`src/rtl/apb_master_if.sv`:
```
// APB bus bundle between one requester-side master and a completer.
interface apb_if #(
    parameter int ADDR_WIDTH = 32,
    parameter int DATA_WIDTH = 32
);
    logic                  psel;
    logic                  penable;
    logic                  pwrite;
    logic [ADDR_WIDTH-1:0] paddr;
    logic [DATA_WIDTH-1:0] pwdata;
    logic [DATA_WIDTH-1:0] prdata;
    logic                  pready;
    logic                  pslverr;

    modport master (
        output psel, penable, pwrite, paddr, pwdata,
        input  prdata, pready, pslverr
    );

    modport slave (
        input  psel, penable, pwrite, paddr, pwdata,
        output prdata, pready, pslverr
    );
endinterface

```
`src/rtl/apb_master.sv`:
```
// Valid/ready request -> single APB transfer -> valid/ready response; min latency 3 cycles.
// One transfer in flight; req_ready only in IDLE, response held until rsp_ready.
module apb_master #(
    parameter int DATA_WIDTH     = 32,
    parameter int ADDR_WIDTH     = 32,
    parameter int TIMEOUT_CYCLES = 256
) (
    input  logic                  clk,
    input  logic                  arstn,
    input  logic                  req_valid,
    output logic                  req_ready,
    input  logic [ADDR_WIDTH-1:0] req_addr,
    input  logic                  req_write,
    input  logic [DATA_WIDTH-1:0] req_wdata,
    output logic                  rsp_valid,
    input  logic                  rsp_ready,
    output logic [DATA_WIDTH-1:0] rsp_rdata,
    output logic                  rsp_err,
    apb_if.master                 apb_out
);

    typedef enum logic [1:0] {
        IDLE   = 2'd0,
        SETUP  = 2'd1,
        ACCESS = 2'd2,
        RESP   = 2'd3
    } state_t;

    localparam int               CNT_W    = 16;
    localparam logic [CNT_W-1:0] CNT_LAST = CNT_W'(TIMEOUT_CYCLES - 1);

    state_t                state_q;
    state_t                state_d;
    logic [CNT_W-1:0]      cnt_q;
    logic                  pwrite_q;
    logic [ADDR_WIDTH-1:0] paddr_q;
    logic [DATA_WIDTH-1:0] pwdata_q;
    logic [DATA_WIDTH-1:0] rdata_q;
    logic                  err_q;

    logic accept;
    logic aligned;
    logic xfer_done;
    logic tmo;

    assign aligned = (req_addr[1:0] == 2'b00);

    // Next-state and transfer strobes; APB inputs only matter in ACCESS.
    always_comb begin
        state_d   = state_q;
        accept    = 1'b0;
        xfer_done = 1'b0;
        tmo       = 1'b0;
        unique case (state_q)
            IDLE: begin
                if (req_valid) begin
                    accept  = 1'b1;
                    state_d = aligned ? SETUP : RESP;
                end
            end
            SETUP: begin
                state_d = ACCESS;
            end
            ACCESS: begin
                if (apb_out.pready) begin
                    xfer_done = 1'b1;
                    state_d   = RESP;
                end else if (cnt_q == CNT_LAST) begin
                    tmo     = 1'b1;
                    state_d = RESP;
                end
            end
            RESP: begin
                if (rsp_ready) begin
                    state_d = IDLE;
                end
            end
            default: begin
                state_d = IDLE;
            end
        endcase
    end

    always_ff @(posedge clk or negedge arstn) begin
        if (!arstn) begin
            state_q <= IDLE;
        end else begin
            state_q <= state_d;
        end
    end

    // Address phase registers stay frozen from SETUP through the last ACCESS cycle.
    always_ff @(posedge clk or negedge arstn) begin
        if (!arstn) begin
            pwrite_q <= 1'b0;
            paddr_q  <= '0;
            pwdata_q <= '0;
        end else if (accept && aligned) begin
            pwrite_q <= req_write;
            paddr_q  <= req_addr;
            pwdata_q <= req_wdata;
        end
    end

    always_ff @(posedge clk or negedge arstn) begin
        if (!arstn) begin
            cnt_q <= '0;
        end else if (accept && aligned) begin
            cnt_q <= '0;
        end else if (state_q == ACCESS && !xfer_done && !tmo) begin
            cnt_q <= cnt_q + 1'b1;
        end
    end

    // Response payload is only written on entry to RESP, so it holds while stalled.
    always_ff @(posedge clk or negedge arstn) begin
        if (!arstn) begin
            rdata_q <= '0;
            err_q   <= 1'b0;
        end else if (accept && !aligned) begin
            rdata_q <= '0;
            err_q   <= 1'b1;
        end else if (xfer_done) begin
            err_q   <= apb_out.pslverr;
            rdata_q <= (!pwrite_q && !apb_out.pslverr) ? apb_out.prdata : '0;
        end else if (tmo) begin
            rdata_q <= '0;
            err_q   <= 1'b1;
        end
    end

    assign req_ready = (state_q == IDLE);
    assign rsp_valid = (state_q == RESP);
    assign rsp_rdata = rdata_q;
    assign rsp_err   = err_q;

    assign apb_out.psel    = (state_q == SETUP) || (state_q == ACCESS);
    assign apb_out.penable = (state_q == ACCESS);
    assign apb_out.pwrite  = pwrite_q;
    assign apb_out.paddr   = paddr_q;
    assign apb_out.pwdata  = pwdata_q;

endmodule

```
`src/flat_wrapper.sv`:
```
// flat-port wrapper written by rule: the top's interface ports become plain ports
module apb_master_flat 
#(
    parameter int DATA_WIDTH     = 32,
    parameter int ADDR_WIDTH     = 32,
    parameter int TIMEOUT_CYCLES = 256
)
  (clk, arstn, req_valid, req_ready, req_addr, req_write, req_wdata, rsp_valid, rsp_ready, rsp_rdata, rsp_err, apb_out_psel, apb_out_penable, apb_out_pwrite, apb_out_paddr, apb_out_pwdata, apb_out_prdata, apb_out_pready, apb_out_pslverr);
  apb_if #(.ADDR_WIDTH(ADDR_WIDTH), .DATA_WIDTH(DATA_WIDTH)) apb_out_i ();
  input  logic clk;
  input  logic arstn;
  input  logic req_valid;
  output logic req_ready;
  input  logic [ADDR_WIDTH-1:0] req_addr;
  input  logic req_write;
  input  logic [DATA_WIDTH-1:0] req_wdata;
  output logic rsp_valid;
  input  logic rsp_ready;
  output logic [DATA_WIDTH-1:0] rsp_rdata;
  output logic rsp_err;
  output wire logic [$bits(apb_out_i.psel)-1:0] apb_out_psel;
  output wire logic [$bits(apb_out_i.penable)-1:0] apb_out_penable;
  output wire logic [$bits(apb_out_i.pwrite)-1:0] apb_out_pwrite;
  output wire logic [$bits(apb_out_i.paddr)-1:0] apb_out_paddr;
  output wire logic [$bits(apb_out_i.pwdata)-1:0] apb_out_pwdata;
  input wire logic [$bits(apb_out_i.prdata)-1:0] apb_out_prdata;
  input wire logic [$bits(apb_out_i.pready)-1:0] apb_out_pready;
  input wire logic [$bits(apb_out_i.pslverr)-1:0] apb_out_pslverr;
  assign apb_out_psel = apb_out_i.psel;
  assign apb_out_penable = apb_out_i.penable;
  assign apb_out_pwrite = apb_out_i.pwrite;
  assign apb_out_paddr = apb_out_i.paddr;
  assign apb_out_pwdata = apb_out_i.pwdata;
  assign apb_out_i.prdata = apb_out_prdata;
  assign apb_out_i.pready = apb_out_pready;
  assign apb_out_i.pslverr = apb_out_pslverr;
  apb_master #(.DATA_WIDTH(DATA_WIDTH), .ADDR_WIDTH(ADDR_WIDTH), .TIMEOUT_CYCLES(TIMEOUT_CYCLES)) u_core (.clk(clk), .arstn(arstn), .req_valid(req_valid), .req_ready(req_ready), .req_addr(req_addr), .req_write(req_write), .req_wdata(req_wdata), .rsp_valid(rsp_valid), .rsp_ready(rsp_ready), .rsp_rdata(rsp_rdata), .rsp_err(rsp_err), .apb_out(apb_out_i));
endmodule
```
`config.mk`:
```
export PLATFORM = asap7
export DESIGN_NAME = apb_master_flat
export DESIGN_NICKNAME = d
export VERILOG_FILES = /design/src/rtl/apb_master_if.sv /design/src/rtl/apb_master.sv /design/src/flat_wrapper.sv
export SDC_FILE = /design/constraint.sdc
export NUM_CORES = 1
export LEC_CHECK = 0
export ABC_CLOCK_PERIOD_IN_PS = 420
export BUFFER_PORTS_ARGS = -buffer_cell BUFx3_ASAP7_75t_R
export CORE_MARGIN = 1
export CORE_UTILIZATION = 48
export CORNER = WC
export CTS_BUF_LIST = BUFx8_ASAP7_75t_R
export CTS_CLUSTER_SIZE = 12
export DETAILED_ROUTE_END_ITERATION = 8
export PLACE_DENSITY = 0.78
export REMOVE_ABC_BUFFERS = 1
export SLEW_MARGIN = 20
export SYNTH_ARGS = -nofsm -noshare
export SYNTH_HDL_FRONTEND = slang
export SYNTH_SLANG_ARGS = --single-unit
export TNS_END_PERCENT = 30
```
`constraint.sdc`:
```
# times in ps, capacitances in fF
create_clock -name clk -period 420 [get_ports clk]
set_input_delay 63 -clock clk [delete_from_list [all_inputs] [get_ports clk]]
set_output_delay 63 -clock clk [all_outputs]
set_load 1 [all_outputs]
```
==> results.py <==
metrics = {
    "run_status": {
        "status": "complete, but fails checks",
        "violations": "setup timing",
    },
    "timing": {
        "period_share": 1.07,
        "hold_viol": 0,
        "setup_violations": 9,
        "slew_violations": 0,
        "tightest_slew_ps": 149,
        "layout_min_cycle_time_ps": 451,
        "fin_setup_tns_ps": -194,
        "rsz0062_at_grt": "yes",
        "whs_ps": 2.53,
        "relSlewSlack": 0.535,
        "fin_skew_ps": 5.45,
        "worst_slack_ps": -30.9,
        "fmax_ghz": 2.22,
    },
    "clock_tree": {
        "clk_pin_slew_worst_paths_ps": 20,
        "cts-root-buf": "BUFx8",
        "cts_tree": "done",
        "clock_path_buffers": 2,
        "htreeDepth": 4,
        "tritoncts.num_buffers": 17,
        "clkLatencyLatePin_ps": 87,
        "clock_sinks": 116,
    },
    "routing": {
        "wl_m3_um": 795,
        "drt_wl_total_um": 1760,
        "initialDrtViolationCount": 202,
        "wl_per_cell_um": 1.84,
        "num_vias": 5980,
        "m2_length_um": 590,
        "drc_errors": 0,
        "dr.pass1.iters": 4,
        "ant_nets": 0,
        "m4_length_um": 301,
        "via_per_inst": 6.24,
    },
    "worst_setup_path": {
        "reg2reg_from": "u_core.cnt_q[0]",
        "cp_cell_sequence": "OR5x1 > OR4x1 > BUFx6f > OR3x1 > XOR2x2 > AND2x2",
        "ff2ff_path_depth": 6,
        "cp_max_fo": 4,
        "endpoint_kind": "flip-flop",
        "critPathArrivalTime_ps": 507,
        "crit_path_top_delay_cell": "DFFASRHQNx1",
        "required_ps": 476,
        "r2r-end": "u_core.cnt_q[9]",
        "start_kind": "flip-flop",
        "max_stage_delay_ps": 92,
        "r2r_slack_ps": -31,
        "path_class": "flip-flop to flip-flop",
    },
    "finish": {
        "utilization": 0.682,
        "area_growth_pct": 38.5,
        "nets": 960,
        "final_cell_mix": "205 x BUFx3, 116 x DFFASRHQNx1, 116 x TIEHIx1, 109 x INVx1, 72 x AND2x2",
        "antenna_cells": 0,
        "final_common_cell": "BUFx3",
        "drive_gt1_frac": 0.445,
        "fillers": 776,
    },
    "synthesis": {
        "async_flop_share": 1.00,
        "synth_seq_area_share": 0.571,
        "yosys_warnings": 1,
        "ys_types": 29,
        "syn_avg_cell_area_um2": 0.146,
        "syn_inst": 527,
        "ys_ff_latch": 116,
        "syn_area_um2": 77.0,
        "yosys_most_used_dff": "DFFASRHQNx1",
    },
    "die": {
        "io-pin-count": 205,
        "die_h_um": 14.7,
        "num_rows": 46,
        "fp.dieW_um": 14.7,
        "dieArea_um2": 215,
        "start_util": 0.492,
        "core_um2": 156,
    },
    "power": {
        "ir_drop_v": 0.00291,
        "p_leak_nw": 1220,
        "power_density_nw_per_um2": 10800,
        "power_mw": 1.15,
    },
    "run": {
        "drv_cap": 0,
    },
    "global_route": {
        "grt_overflow_total": 0,
        "grt_max_degree": 54,
        "grt_pass1_wl_um": 2800,
        "grt_pass1_vias": 5738,
        "grtUsageTotal": 0.101,
    },
    "placed_design": {
        "io_buffers": 204,
        "place_hpwl_um": 1360,
        "routabilityCongestion": 0.572,
    },
    "hold_path": {
        "hold_class": "primary input to async pin",
    },
}
[cell usage after synthesis, types with 5 or more instances]
library cell    n  area, um^2
BUFx2          64        4.67
OR3x1           7       0.612
NAND2x1         5       0.437
OR4x1           5       0.510
OR5x1           5       0.583
OAI21x1         5       0.583
OA211x2         5       0.583
AO32x1         32        3.73
XOR2x2          7        1.12
INVx1         106        4.64
DFFASRHQNx1   116        44.0
AND2x2         72        6.30
NOR2x1          5       0.437
AO21x1         65        5.69
AND3x1          5       0.437
[how the worst max path moves through the flow]
stage / to / from / slack, ps
after floorplan: u_core.apb_out.pwdata[10] / u_core.state_q[1] / -263
after global placement: u_core.cnt_q[14] / u_core.cnt_q[4] / -34
after detailed placement: u_core.cnt_q[9] / u_core.cnt_q[4] / -35
after CTS: u_core.cnt_q[9] / u_core.cnt_q[3] / -31
after global routing: u_core.cnt_q[9] / u_core.cnt_q[0] / -40
final: u_core.cnt_q[9] / u_core.cnt_q[0] / -31
[cell families (layout without fill, tap and decap cells)]
group	Yosys count	in the layout	share of synthesized area
compound gates	114	114	0.149
xor+xnor	8	8	0.0167
buf+inv	173	397	0.126
flops	116	116	0.571
other cells	1	116	0.000568
simple gates	115	115	0.136
[flip-flops by register name, indices dropped and copies added (netlist names)]
signal,cells
u_core.rsp_err,1
u_core.apb_out.paddr,32
u_core.cnt_q,16
u_core.state_q,2
u_core.rsp_rdata,32
u_core.apb_out.pwrite,1
u_core.apb_out.pwdata,32
[timing repair]
action | in CTS | in global routing
hold buffers | 2 | 17
hold endpoints to repair | 25 | 17
setup buffers | 2 | 2
pin swaps | 9 | 3
resized for setup | 2 | 1
endpoints found under the setup margin | 8 | 25
[area by class of cell]
type / count / area, um^2 / area share
clock buffer: 19 / 3.32 / 0.0312
clock inverter: 9 / 0.525 / 0.00492
inverter: 106 / 4.64 / 0.0435
multi-input combinational: 237 / 23.3 / 0.218
sequential: 116 / 44.0 / 0.413
tap: 92 / 2.68 / 0.0252
tie: 116 / 5.07 / 0.0476
timing repair buffer: 263 / 23.1 / 0.217
[through the flow]
step	cells	cell area, um^2	worst slack [ps]
after global routing	958	107	-39.7
after global placement	908	101	-33.7
after CTS	940	105	-30.7
after detailed placement	908	101	-35.3
final	958	107	-30.9
after floorplan	575	76.9	-263
[power by group]
| part | switching [mW] | leakage [nW] | internal (mW) |
|---|---|---|---|
| logic | 0.216 | 899 | 0.276 |
| registers | 0.0416 | 247 | 0.399 |
| clock network | 0.0904 | 69.1 | 0.123 |
[metal layers]
layer | global-route usage | vias up | share of wire
M6 | 0 | 0 | 0
M5 | 0.0293 | 0 | 0.042
M3 | 0.185 | 497 | 0.45
M2 | 0.224 | 3193 | 0.34
M7 | 0 | - | 0
M1 | - | 2195 | -
M4 | 0.0663 | 95 | 0.17
[worst max-delay path, delay by kind of cell (launching register included)]
family	cells	cell delay [ps]
buf+inv	1	38
simple gates	4	237
xor+xnor	1	53
flops	1	92
No activity file was read; power rests on OpenSTA's default activity.
